### config.mk
export PLATFORM = asap7
export DESIGN_NAME = inst_fetch_buffer_flat
export DESIGN_NICKNAME = d
export VERILOG_FILES = /design/src/rtl/fetch_pkg.sv /design/src/rtl/inst_fetch_buffer_if.sv /design/src/rtl/fetch_slot_ring.sv /design/src/rtl/inst_fetch_buffer.sv /design/src/flat_wrapper.sv
export SDC_FILE = /design/constraint.sdc
export NUM_CORES = 1
export LEC_CHECK = 0
export BUFFER_PORTS_ARGS = -buffer_cell BUFx2_ASAP7_75t_R
export CAP_MARGIN = 40
export CORE_AREA = 1.2 1.2 19.3 28.5
export CORNER = BC
export DETAILED_ROUTE_END_ITERATION = 10
export DIE_AREA = 0 0 20.5 29.7
export HOLD_SLACK_MARGIN = 10.0
export PLACE_DENSITY = 0.61
export SKIP_CTS_REPAIR_TIMING = 1
export SLEW_MARGIN = 20
export SYNTH_ARGS = -nofsm -noshare
export SYNTH_HDL_FRONTEND = slang
export SYNTH_SLANG_ARGS = --single-unit
### constraint.sdc
# times in ps, capacitances in fF
create_clock -name clk -period 470 [get_ports clk]
set_clock_uncertainty 5 [all_clocks]
set_input_delay 94 -clock clk [delete_from_list [all_inputs] [get_ports clk]]
set_output_delay 94 -clock clk [all_outputs]
set_load 0.5 [all_outputs]
### src/rtl/fetch_pkg.sv
// fetch_pkg: shared types and default depth for the instruction fetch buffer.
package fetch_pkg;
  localparam int FETCH_DEPTH = 4;
  typedef struct packed {
    logic [31:0] pc;
    logic [31:0] inst;
    logic        filled;
  } fetch_slot_t;
  typedef logic [$clog2(FETCH_DEPTH):0] fetch_ptr_t;
endpackage

### src/rtl/inst_fetch_buffer_if.sv
// inst_fetch_buffer_if: req/gnt/rvalid instruction memory bus.
interface inst_fetch_buffer_if;
  logic        req;
  logic [31:0] addr;
  logic        gnt;
  logic        rvalid;
  logic [31:0] rdata;
  modport master (output req, addr, input gnt, rvalid, rdata);
  modport slave (input req, addr, output gnt, rvalid, rdata);
endinterface

### src/rtl/fetch_slot_ring.sv
// fetch_slot_ring: in-order slot storage with head/fill/tail pointers and flush.
module fetch_slot_ring
  import fetch_pkg::*;
#(
  parameter int DEPTH = FETCH_DEPTH,
  localparam int AW = $clog2(DEPTH)
) (
  input  logic          clk,
  input  logic          reset,
  input  logic          flush_i,
  input  logic          alloc_i,
  input  logic [31:0]   alloc_pc_i,
  input  logic          fill_i,
  input  logic          fill_skip_i,
  input  logic [31:0]   fill_inst_i,
  input  logic          pop_i,
  output logic [AW:0]   head_o,
  output logic [AW:0]   fill_o,
  output logic [AW:0]   tail_o,
  output fetch_slot_t   head_slot_o
);
  fetch_slot_t slots_q [DEPTH];
  logic [AW:0] head_q, fill_q, tail_q;
  assign head_o = head_q;
  assign fill_o = fill_q;
  assign tail_o = tail_q;
  assign head_slot_o = slots_q[head_q[AW-1:0]];
  always_ff @(posedge clk) begin
    if (reset) begin
      head_q <= '0;
      fill_q <= '0;
      tail_q <= '0;
      for (int i = 0; i < DEPTH; i++) slots_q[i] <= '0;
    end else if (flush_i) begin
      head_q <= tail_q;
      fill_q <= tail_q;
      for (int i = 0; i < DEPTH; i++) slots_q[i].filled <= 1'b0;
    end else begin
      if (alloc_i) begin
        slots_q[tail_q[AW-1:0]].pc     <= alloc_pc_i;
        slots_q[tail_q[AW-1:0]].filled <= 1'b0;
        tail_q <= tail_q + 1'b1;
      end
      // a bypassed response consumed in the same cycle never lands as filled
      if (fill_i) begin
        slots_q[fill_q[AW-1:0]].inst   <= fill_inst_i;
        slots_q[fill_q[AW-1:0]].filled <= ~fill_skip_i;
        fill_q <= fill_q + 1'b1;
      end
      if (pop_i) head_q <= head_q + 1'b1;
    end
  end
endmodule

### src/rtl/inst_fetch_buffer.sv
// inst_fetch_buffer: PC issue to imem, in-order response ring, flush/drain; FETCH_BYPASS_EN enables rdata->decode bypass.
module inst_fetch_buffer
  import fetch_pkg::*;
#(
  parameter int DEPTH = FETCH_DEPTH,
  localparam int AW = $clog2(DEPTH)
) (
  input  logic                       clk,
  input  logic                       reset,
  input  logic [31:0]                pc_i,
  input  logic                       pc_v_i,
  output logic                       stall_i,
  input  logic                       pc_v_x,
  inst_fetch_buffer_if.master        imem,
  output logic                       inst_v_d,
  output logic [31:0]                inst_d,
  output logic [31:0]                pc_d,
  input  logic                       stall_d
);
  logic [AW:0] head, fill, tail, used, pend;
  fetch_slot_t head_slot;
  logic [7:0] drop_q, drop_d;
  logic grant, resp_keep, ring_v, byp, pop;
  assign used = tail - head;
  assign pend = tail - fill;
  assign imem.req = pc_v_i & ~pc_v_x & ~reset & ~used[AW];
  assign imem.addr = pc_i;
  assign grant = imem.req & imem.gnt;
  assign stall_i = pc_v_i & ~grant;
  assign resp_keep = imem.rvalid & ~pc_v_x & (drop_q == '0);
  assign ring_v = head_slot.filled & (head != tail);
`ifdef FETCH_BYPASS_EN
  assign byp = resp_keep & (fill == head) & (head != tail);
  assign inst_d = ring_v ? head_slot.inst : imem.rdata;
`else
  assign byp = 1'b0;
  assign inst_d = head_slot.inst;
`endif
  assign inst_v_d = ~pc_v_x & (ring_v | byp);
  assign pc_d = head_slot.pc;
  assign pop = inst_v_d & ~stall_d;
  // a redirect during drain adds to the responses still owed to stale requests
  always_comb drop_d = pc_v_x ? drop_q + 8'(pend) - 8'(imem.rvalid)
                              : drop_q - 8'(imem.rvalid && drop_q != '0);
  always_ff @(posedge clk) drop_q <= reset ? '0 : drop_d;
  fetch_slot_ring #(.DEPTH(DEPTH)) u_ring (
    .clk         (clk),
    .reset       (reset),
    .flush_i     (pc_v_x),
    .alloc_i     (grant),
    .alloc_pc_i  (pc_i),
    .fill_i      (resp_keep),
    .fill_skip_i (byp & pop),
    .fill_inst_i (imem.rdata),
    .pop_i       (pop),
    .head_o      (head),
    .fill_o      (fill),
    .tail_o      (tail),
    .head_slot_o (head_slot)
  );
endmodule

### src/flat_wrapper.sv
// flat-port wrapper written by rule: the top's interface ports become plain ports
module inst_fetch_buffer_flat import fetch_pkg::*;
#(
  parameter int DEPTH = FETCH_DEPTH,
  localparam int AW = $clog2(DEPTH)
)
  (clk, reset, pc_i, pc_v_i, stall_i, pc_v_x, inst_v_d, inst_d, pc_d, stall_d, imem_req, imem_addr, imem_gnt, imem_rvalid, imem_rdata);
  inst_fetch_buffer_if imem_i ();
  input  logic clk;
  input  logic reset;
  input  logic [31:0] pc_i;
  input  logic pc_v_i;
  output logic stall_i;
  input  logic pc_v_x;
  output logic inst_v_d;
  output logic [31:0] inst_d;
  output logic [31:0] pc_d;
  input  logic stall_d;
  output wire logic [$bits(imem_i.req)-1:0] imem_req;
  output wire logic [$bits(imem_i.addr)-1:0] imem_addr;
  input wire logic [$bits(imem_i.gnt)-1:0] imem_gnt;
  input wire logic [$bits(imem_i.rvalid)-1:0] imem_rvalid;
  input wire logic [$bits(imem_i.rdata)-1:0] imem_rdata;
  assign imem_req = imem_i.req;
  assign imem_addr = imem_i.addr;
  assign imem_i.gnt = imem_gnt;
  assign imem_i.rvalid = imem_rvalid;
  assign imem_i.rdata = imem_rdata;
  inst_fetch_buffer #(.DEPTH(DEPTH)) u_core (.clk(clk), .reset(reset), .pc_i(pc_i), .pc_v_i(pc_v_i), .stall_i(stall_i), .pc_v_x(pc_v_x), .imem(imem_i), .inst_v_d(inst_v_d), .inst_d(inst_d), .pc_d(pc_d), .stall_d(stall_d));
endmodule
==> out/metrics.cfg, run 1 <==
[cells_and_area]
multi_input_area_um2 = 114
drive_gt1_share_pct = 29.1
regArea_um2 = 81.4
num_antenna_cells = 0
final_cells = 1991
fillCellCount = 2520
num-nets-final = 1856
syn_to_final_growth_pct = 6.47

[logic_synthesis]
synth.top_cells.by_area = DFFHQNx1 37%, AO21x1 9.4%, NOR2x1 8.2%
synth_top_area_share_pct = 37.4
async_reset_ff_share_pct = 0
synth_xor_area_share_pct = 1.47
syn_nets = 1836
synth_comb_area_leader = compound AO/OA/AOI/OAI gates
synth_top_area_cell = DFFHQNx1
synth-seq-cells = 279
yosys_warnings = 1
synth_cell_type_count = 36
synthFlopType = DFFHQNx1
syn_area_per_cell_um2 = 0.124
yosysSeqAreaShare_pct = 37.4
syn_inst = 1762
synth_fa_ha_area_share_pct = 0.281
synth_simple_gate_area_share_pct = 22.4
synth-compound-area-share_pct = 28.1
netlist_area_um2 = 218

[floorplanning]
io_pins = 170
core_um2 = 487
die_area_um2 = 609
die-height_um = 29.7
die_w_um = 20.5
start_util_pct = 44.7
rows = 100

[global_routing]
grt_pass1_vias = 14000
grt_overflow = 0
grt_pass1_wl_um = 7160
grt_usage_pct = 8.88
grt_max_degree = 100

[critical_path]
start_kind = flip-flop
cp-end-kind = output port
reg2reg_slack_ps = 103
arrival_ps = 314
path_class = flip-flop to output port
worstPathRequired_ps = 371
crit_fanout = 42

[clocking]
cts_inserted_buffers = 16
ctsHtreeMaxLevel = 1
clk_latency_ps = 65
cts.clk_slew.worst_paths_ps = 15
cts_tree = built
cts_sinks = 279
clk_path_buf_depth = 3
root_buffer = BUFx8

[timing]
drv_slew = 0
relSlewSlack_pct = 3.63
tns_ps = 0
period_minus_slack_ps = 413
setup_viol = 0
hold_viol_final = 0
hold_slack_ps = 40.5
tightest_slew_ps = 308
finalCritPeriodShare_pct = 87.8
max_freq_mhz = 2420
setup_ws_ps = 57.2
rsz0062_at_grt = no

[outcome]
status = finished clean

[route]
routed_via_density = 7.65
routed_wire_length_per_instance_um = 2.32
num_vias = 15200
ant_nets = 0
drc = 0
wirelength_um = 4610
first_pass_iters = 4
drt-initial-drc-count = 227

[pwr]
seqPwrFrac_pct = 47.4
internal_power_mw = 1.52
p_sw_mw = 0.571
swShare_pct = 27.3
clkPwrFrac_pct = 33.9
p_leak_nw = 157
pwr-share-comb_pct = 18.7
ir_worst_vdd_mv = 3.27
power.total_mw = 2.09
power_density_mw_per_mm2 = 9030

[place]
port_buffers = 169
place_inst = 1963
dpl.hpwl_um = 2890
routabilityCongestion = 0.533
place_ws_ps = 105

[hold_path]
hold_class = input port to flip-flop

[flow_run]
drv_cap = 0

## through the flow
stage	util, %	area, um2
finish	47.6	232
global route	47.6	232
CTS	47.6	232
detailed placement	46.2	225
global placement	46.0	224
floorplan	-	218
## power groups by stage
| stage | registers, mW | clock network, mW | logic [mW] |
|---|---|---|---|
| 2_1_floorplan | 0.993 | 0 | 0.355 |
| 3_3_place_gp | 1.02 | 0 | 0.386 |
| 3_5_place_dp | 1.02 | 0 | 0.389 |
| 4_1_cts | 0.995 | 0.720 | 0.391 |
| 5_1_grt | 0.995 | 0.744 | 0.408 |
| 6_report | 0.994 | 0.709 | 0.391 |
## worst paths after layout
| check | from | cells past startpoint | endpoint |
|---|---|---|---|
| setup / recovery | flip-flop | 4 | inst_d[2] |
| setup reg to reg | u_core.u_ring.tail_o[0] | 11 | u_core.drop_q[5] |
| hold / removal | imem_rdata[28] | 2 | u_core.u_ring.slots_q[3][29] |
| hold reg to reg | u_core.u_ring.slots_q[3][0] | 2 | u_core.u_ring.slots_q[3][0] |
## cells by family after synthesis
| kind of cell | Yosys count |
|---|---|
| simple gates | 503 |
| buf+inv | 360 |
| xor+xnor | 20 |
| fa+ha+maj | 3 |
| compound gates | 597 |
| flops | 279 |
## state kept, by name, indices dropped and copies added (netlist names), named ones only
name,count
u_core.u_ring.tail_o,3
u_core.u_ring.fill_o,3
u_core.u_ring.head_o,3
u_core.u_ring.slots_q,260
u_core.drop_q,8
## Yosys cell counts (2+ instances only)
library cell and n:
AND2x2 16, AND3x1 11, AND4x1 104, AO21x1 234
AO21x2 28, AO32x1 5, AOI211x1 2, AOI21x1 11
AOI22x1 2, BUFx12f 3, BUFx2 185, BUFx3 12
BUFx6f 4, DFFHQNx1 279, FAx1 3, INVx1 156
NAND2x1 75, NAND3x1 2, NOR2x1 204, NOR3x1 32
OA211x2 73, OA21x2 136, OA31x2 2, OAI21x1 100
OR2x2 3, OR3x1 19, OR4x1 34, XNOR2x2 16
XOR2x2 4
## worst max-delay path, cell delays in order (launching register included)
cell,delay (ps)
DFFHQNx3,84
BUFx3,51
OA211x2,40
AO21x1,16
BUFx2,13
## per-layer routing
| layer | wire length (um) | vias up | track usage, % |
|---|---|---|---|
| M7 | 0 | - | 0 |
| M6 | 0 | 0 | 0 |
| M5 | 100 | 0 | 1.64 |
| M4 | 365 | 91 | 1.96 |
| M3 | 2350 | 700 | 18.9 |
| M2 | 1800 | 8435 | 20.5 |
| M1 | - | 6008 | - |
## cell type report
cell class / count / share of cell area, %
timing repair buffer: 206 / 7.43
clock inverter: 5 / 0.302
sequential: 279 / 35.1
tap: 200 / 2.51
clock buffer: 22 / 2.63
inverter: 156 / 2.94
multi-input combinational: 1123 / 49.1
## cells in the final DEF (no fill, tap or decap), types with 16 or more instances in the layout
cell	n
OA21x2	136
AO21x2	28
OR3x1	16
BUFx2	169
INVx1	156
NOR3x1	32
AND4x1	104
OAI21x1	100
AND2x2	16
BUFx16f	18
AO21x1	234
NAND2x1	75
NOR2x1	204
DFFHQNx1	275
XNOR2x2	16
OA211x2	73
OR4x1	34
BUFx3	22
Note: power is estimated with default switching activity, not from simulation.
==> run 2: changes to the inputs <==
==> constraint.sdc (replaced) <==
# times in ps, capacitances in fF
create_clock -name clk -period 490 [get_ports clk]
set_clock_uncertainty 5 [all_clocks]
set_input_delay 98 -clock clk [delete_from_list [all_inputs] [get_ports clk]]
set_output_delay 98 -clock clk [all_outputs]
set_load 0.5 [all_outputs]
==> run 2 against run 1 <==
  * Critical path depth grew 1
  * Power is 3.6% lower
  * Clock power is 3% lower
  * Final cell count rose by 0.10%
  * Worst setup slack gained 27 ps
  * Via count decreased by 0.68%
  * Sequential share of layout area shrank 0.17 points
  * Critical path type unchanged
  * Clock-buffer cell count unchanged
  * Register-to-register slack better by 34 ps
  * Design area grew 0.48%
==> out/metrics.cfg, run 2 (synthesized netlist as in run 1, its figures left out) <==
[outcome]
status = finished clean

[route]
drt-initial-drc-count = 317
m3WireLength_um = 2340
routed_via_density = 7.59
ant_nets = 0
num_vias = 15100
drc = 0
m2Wirelength_um = 1760
routed_wire_length_per_instance_um = 2.30
route.m4.wl_um = 398
first_pass_iters = 4
wirelength_um = 4590

[timing]
max_freq_mhz = 2470
setup_viol = 0
drv_slew = 0
relSlewSlack_pct = 7.65
period_minus_slack_ps = 406
rsz0062_at_grt = no
finalCritPeriodShare_pct = 82.8
tns_ps = 0
hold_viol_final = 0
tightest_slew_ps = 296

[cells_and_area]
largestRegisters = u_core.u_ring.slots_q (260), u_core.drop_q (8)
num-nets-final = 1857
largest_register_ffs = 260
final_common_cell = DFFHQNx1
regArea_um2 = 81.4
num_antenna_cells = 0
multi_input_area_um2 = 114
final_cell_mix = 275 x DFFHQNx1, 234 x AO21x1, 204 x NOR2x1, 169 x BUFx2, 156 x INVx1
syn_to_final_growth_pct = 6.99
final_area_um2 = 233
fillCellCount = 2506
regMostFlops = u_core.u_ring.slots_q
drive_gt1_share_pct = 29.2

[floorplanning]
rows = 100
start_util_pct = 44.7
die_area_um2 = 609
die_w_um = 20.5
die-height_um = 29.7
io_pins = 170
core_um2 = 487

[global_routing]
grt_usage_pct = 8.84
grt_overflow = 0
grt_pass1_wl_um = 7140
grt_pass1_vias = 13800
grt_max_degree = 103

[critical_path]
crit_end = inst_d[17]
path_class = flip-flop to output port
crit_fanout = 43
r2r-end = u_core.drop_q[5]
worst_path_largest_cell_delay_ps = 69
reg2reg_slack_ps = 136
path_cells = BUFx16f, BUFx6f, OA211x2, AO21x1, BUFx2
cp_slowest_cell = DFFHQNx3
start_kind = flip-flop
reg2reg_depth = 10
cp-end-kind = output port
reg2reg_from = u_core.u_ring.tail_o[1]
arrival_ps = 303
worstPathRequired_ps = 387

[pwr]
power_density_mw_per_mm2 = 8660
pwr-share-comb_pct = 18.6
seqPwrFrac_pct = 47.2
internal_power_mw = 1.47
swShare_pct = 27.1
p_sw_mw = 0.547
ir_worst_vdd_mv = 3.22
clkPwrFrac_pct = 34.2
p_leak_nw = 158

[clocking]
ctsHtreeMaxLevel = 1
clk_path_buf_depth = 3
root_buffer = BUFx8
cts_sinks = 279
cts.clk_slew.worst_paths_ps = 14
clk_latency_ps = 67
cts_inserted_buffers = 16
cts_tree = built

[place]
dpl.hpwl_um = 2850
place_area_um2 = 225
port_buffers = 169
routabilityCongestion = 0.532

[hold_path]
hold_class = flip-flop to flip-flop

[flow_run]
drv_cap = 0

==> run 2: cell types whose count changed in the layout (fill, tap and decap cells not counted) <==
| cell | previous run | this run |
|---|---|---|
| CKINVDCx6p67 | 0 | 1 |
| BUFx4f | 1 | 0 |
| CKINVDCx10 | 1 | 0 |
| BUFx16f | 18 | 20 |
| INVx5 | 2 | 0 |
| CKINVDCx5p33 | 0 | 2 |
| BUFx12 | 2 | 3 |
| BUFx6f | 11 | 10 |
| INVx3 | 2 | 3 |
==> run 2: layer usage <==
metal,track usage (%),share of wire (%)
M3,19.2,51
M7,0,0
M5,1.63,2.0
M4,2.00,8.7
M6,0,0
M2,19.9,38
==> run 2: layout make-up <==
cell class / instances / area share, %
clock inverters: 6 / 0.519
repair buffers: 207 / 7.61
clock buffers: 22 / 2.67
flip-flops and latches: 279 / 34.9
well taps: 200 / 2.50
multi-input cells: 1123 / 48.8
inverters: 156 / 2.93
==> run 2: worst min-delay path by stage <==
stage	start	endpoint	slack, ps	depth (start not counted)
global placement	u_core.u_ring.slots_q[3][0]	u_core.u_ring.slots_q[3][0]	41	2
floorplan	u_core.u_ring.slots_q[3][0]	u_core.u_ring.slots_q[3][0]	39	2
global route	imem_rdata[1]	u_core.u_ring.slots_q[0][2]	41	2
CTS	imem_rdata[1]	u_core.u_ring.slots_q[0][2]	40	2
finish	u_core.u_ring.slots_q[3][0]	u_core.u_ring.slots_q[3][0]	41	2
detailed placement	u_core.u_ring.slots_q[3][0]	u_core.u_ring.slots_q[3][0]	40	2
==> run 2: power groups by stage <==
stage / combinational [mW] / sequential (mW) / clock (mW)
4_1_cts: 0.376 / 0.952 / 0.700
3_5_place_dp: 0.375 / 0.981 / 0
6_report: 0.376 / 0.952 / 0.691
3_3_place_gp: 0.371 / 0.982 / 0
2_1_floorplan: 0.340 / 0.953 / 0
5_1_grt: 0.393 / 0.953 / 0.722
==> run 2: stage by stage <==
step           setup slack (ps)  std cells  hold WS (ps)  util, %  total power, mW
3_5_place_dp                104       1964          40.4     46.3             1.36
5_1_grt                    76.1       1993          40.5     47.9             2.07
3_3_place_gp                109       1959          40.6     45.9             1.35
2_1_floorplan               105       1762          38.6        -             1.29
4_1_cts                    92.4       1992          40.0     47.8             2.03
6_report                   84.4       1993          40.6     47.9             2.02
==> run 2: critical path, delay by kind of cell, from the launching register on <==
kind                   cells  cell delay, ps
AO/OA/AOI/OAI              2              55
flip-flops                 1              69
buffers and inverters      3              75
==> run 3: changes to the inputs <==
--- a/config.mk
+++ b/config.mk
@@ -5,12 +5,13 @@
 export SDC_FILE = /design/constraint.sdc
 export NUM_CORES = 1
 export LEC_CHECK = 0
+export ABC_AREA = 1
 export BUFFER_PORTS_ARGS = -buffer_cell BUFx2_ASAP7_75t_R
 export CAP_MARGIN = 40
-export CORE_AREA = 1.2 1.2 19.3 28.5
+export CORE_AREA = 1.2 1.2 17.9 26.4
 export CORNER = BC
 export DETAILED_ROUTE_END_ITERATION = 10
-export DIE_AREA = 0 0 20.5 29.7
+export DIE_AREA = 0 0 19.1 27.6
 export HOLD_SLACK_MARGIN = 10.0
 export PLACE_DENSITY = 0.61
 export SKIP_CTS_REPAIR_TIMING = 1
==> constraint.sdc (replaced) <==
# times in ps, capacitances in fF
create_clock -name clk -period 415 [get_ports clk]
set_clock_uncertainty 5 [all_clocks]
set_input_delay 83 -clock clk [delete_from_list [all_inputs] [get_ports clk]]
set_output_delay 83 -clock clk [all_outputs]
set_load 0.5 [all_outputs]
==> run 3 against run 2 <==
  * Critical path type unchanged
  * Global-route usage hardly changed
  * Area after synthesis is 15% lower
  * Clock power is 8.8% higher
  * Final cell count is 22% lower
  * Synthesized cell count is 27% lower
  * Die area is 13% lower
==> out/metrics.cfg, run 3 <==
[outcome]
status = finished clean

[route]
drt-initial-drc-count = 247
first_pass_iters = 6
routed_via_density = 7.68
routed_wire_length_per_instance_um = 2.56
drc = 0
num_vias = 11900
wirelength_um = 3950
ant_nets = 0

[clocking]
ctsHtreeMaxLevel = 1
clk_path_buf_depth = 3
cts.clk_slew.worst_paths_ps = 23
cts_tree = built
cts_sinks = 279
clk_latency_ps = 67
root_buffer = BUFx8
cts_inserted_buffers = 15

[timing]
rsz0062_at_grt = no
max_freq_mhz = 2770
setup_ws_ps = 53.7
drv_slew = 0
tightest_slew_ps = 197
hold_viol_final = 0
setup_viol = 0
tns_ps = 0
relSlewSlack_pct = 38.5
period_minus_slack_ps = 361
finalCritPeriodShare_pct = 87.1

[logic_synthesis]
syn_nets = 1352
synth_top_area_share_pct = 44.0
yosysMostFrequentCell = DFFHQNx1
async_reset_ff_share_pct = 0
yosys_warnings = 1
netlist_area_um2 = 185
synth_cell_type_count = 30
yosysSeqAreaShare_pct = 44.0
syn_area_per_cell_um2 = 0.145
synth-seq-cells = 279
ys_top_cells_by_count = 279 x DFFHQNx1, 266 x AO21x1, 256 x OAI22x1
syn_inst = 1278
synth.top_cells.by_area = DFFHQNx1 44%, OAI22x1 20%, AO21x1 13%
synth_top_area_cell = DFFHQNx1
synthFlopType = DFFHQNx1

[floorplanning]
start_util_pct = 44.7
io_pins = 170
rows = 92
die_w_um = 19.1
core_um2 = 413
die_area_um2 = 527
die-height_um = 27.6

[critical_path]
cp_slowest_cell = DFFHQNx1
reg2reg_depth = 10
r2r-end = u_core.drop_q[5]
cp_top_family = flip-flops
crit_fanout = 9
arrival_ps = 273
worst-path-buf-inv = 1
cp-end-kind = output port
path_class = flip-flop to output port
path_cells = AOI22x1, AO21x1, XNOR2x1, AND3x4, NAND2x2, AND2x2, BUFx2
worst_path_largest_cell_delay_ps = 69
worstPathRequired_ps = 327
reg2reg_slack_ps = 67
reg2reg_from = u_core.u_ring.tail_o[1]
start_kind = flip-flop

[cells_and_area]
final_cell_mix = 277 x DFFHQNx1, 266 x AO21x1, 256 x OAI22x1, 170 x BUFx2, 99 x INVx1
num-nets-final = 1430
regMostFlops = u_core.u_ring.slots_q
final_common_cell = DFFHQNx1
largest_register_ffs = 260
num_antenna_cells = 0
largestRegisters = u_core.u_ring.slots_q (260), u_core.drop_q (8)
syn_to_final_growth_pct = 7.84
drive_gt1_share_pct = 22.0

[place]
routabilityCongestion = 0.558
place_ws_ps = 72.4
dpl.hpwl_um = 2540
port_buffers = 169

[global_routing]
grt_max_degree = 68
grt_pass1_vias = 11200
grt_overflow = 0
grt_pass1_wl_um = 6030
grt_usage_pct = 8.84

[hold_path]
min_from = reset
hold_class = input port to flip-flop
hold-path-cell-count = 2
whs_endpoint = u_core.drop_q[7]

[pwr]
power_density_mw_per_mm2 = 11800
p_leak_nw = 115
ir_worst_vdd_mv = 7.93

[flow_run]
drv_cap = 0

[run 3: cells by family after synthesis]
| logic type | count (synthesis) | share of synthesized area, % |
|---|---|---|
| xor+xnor | 20 | 1.74 |
| compound gates | 581 | 36.4 |
| buf+inv | 237 | 9.39 |
| fa+ha+maj | 3 | 0.331 |
| flops | 279 | 44.0 |
| simple gates | 158 | 8.13 |
[run 3: area by class of cell]
class | count | area [um2]
Fill cell | 2135 | 214
Multi-Input combinational cell | 762 | 86.1
Sequential cell | 279 | 81.4
Timing Repair Buffer | 196 | 15.8
Clock buffer | 22 | 5.82
Tap cell | 184 | 5.37
Inverter | 102 | 4.56
Clock inverter | 2 | 0.219
[run 3: per-layer routing]
layer,routed length [um],part of all wire (%),track usage (%)
M3,2040,52,19.4
M2,1520,38,19.5
M5,93,2.4,1.56
M6,0,0,0
M4,303,7.7,2.19
M7,0,0,0
[run 3: how the worst max path moves through the flow]
stage,startpoint,cells after the start,to
after global routing,flip-flop,6,inst_d[15]
final,u_core.u_ring.tail_o[1],7,stall_i
after global placement,u_core.u_ring.tail_o[1],10,u_core.drop_q[5]
after CTS,u_core.u_ring.tail_o[1],7,stall_i
after detailed placement,u_core.u_ring.tail_o[1],10,u_core.drop_q[7]
after floorplan,u_core.u_ring.tail_o[0],13,u_core.drop_q[5]
[run 3: worst register-to-register path, stage delays in order, from the launching register on]
cell and delay [ps]:
DFFHQNx1 68, FAx1 90, XOR2x2 29, FAx1 23, INVx1 19, FAx1 28
NOR2x1 17, AO21x1 23, AOI21x1 12, OAI21x1 11, AOI21x1 9
[run 3: power by group]
group          switching, mW  leakage (nW)  internal [mW]
Combinational          0.278          62.8          0.239
Sequential            0.0337          46.1           1.06
Clock                  0.356          5.91          0.396
[run 3: through the flow]
step / power [mW] / hold slack (ps) / instances / cell area (um2) / util [%]
after floorplan: 1.57 / 27.7 / 1278 / 185 / -
after global placement: 1.65 / 28.2 / 1520 / 192 / 46.5
after detailed placement: 1.65 / 28.6 / 1523 / 193 / 46.8
after CTS: 2.38 / 23.8 / 1547 / 199 / 48.2
after global routing: 2.42 / 24.0 / 1547 / 199 / 48.2
final: 2.36 / 26.2 / 1547 / 199 / 48.2
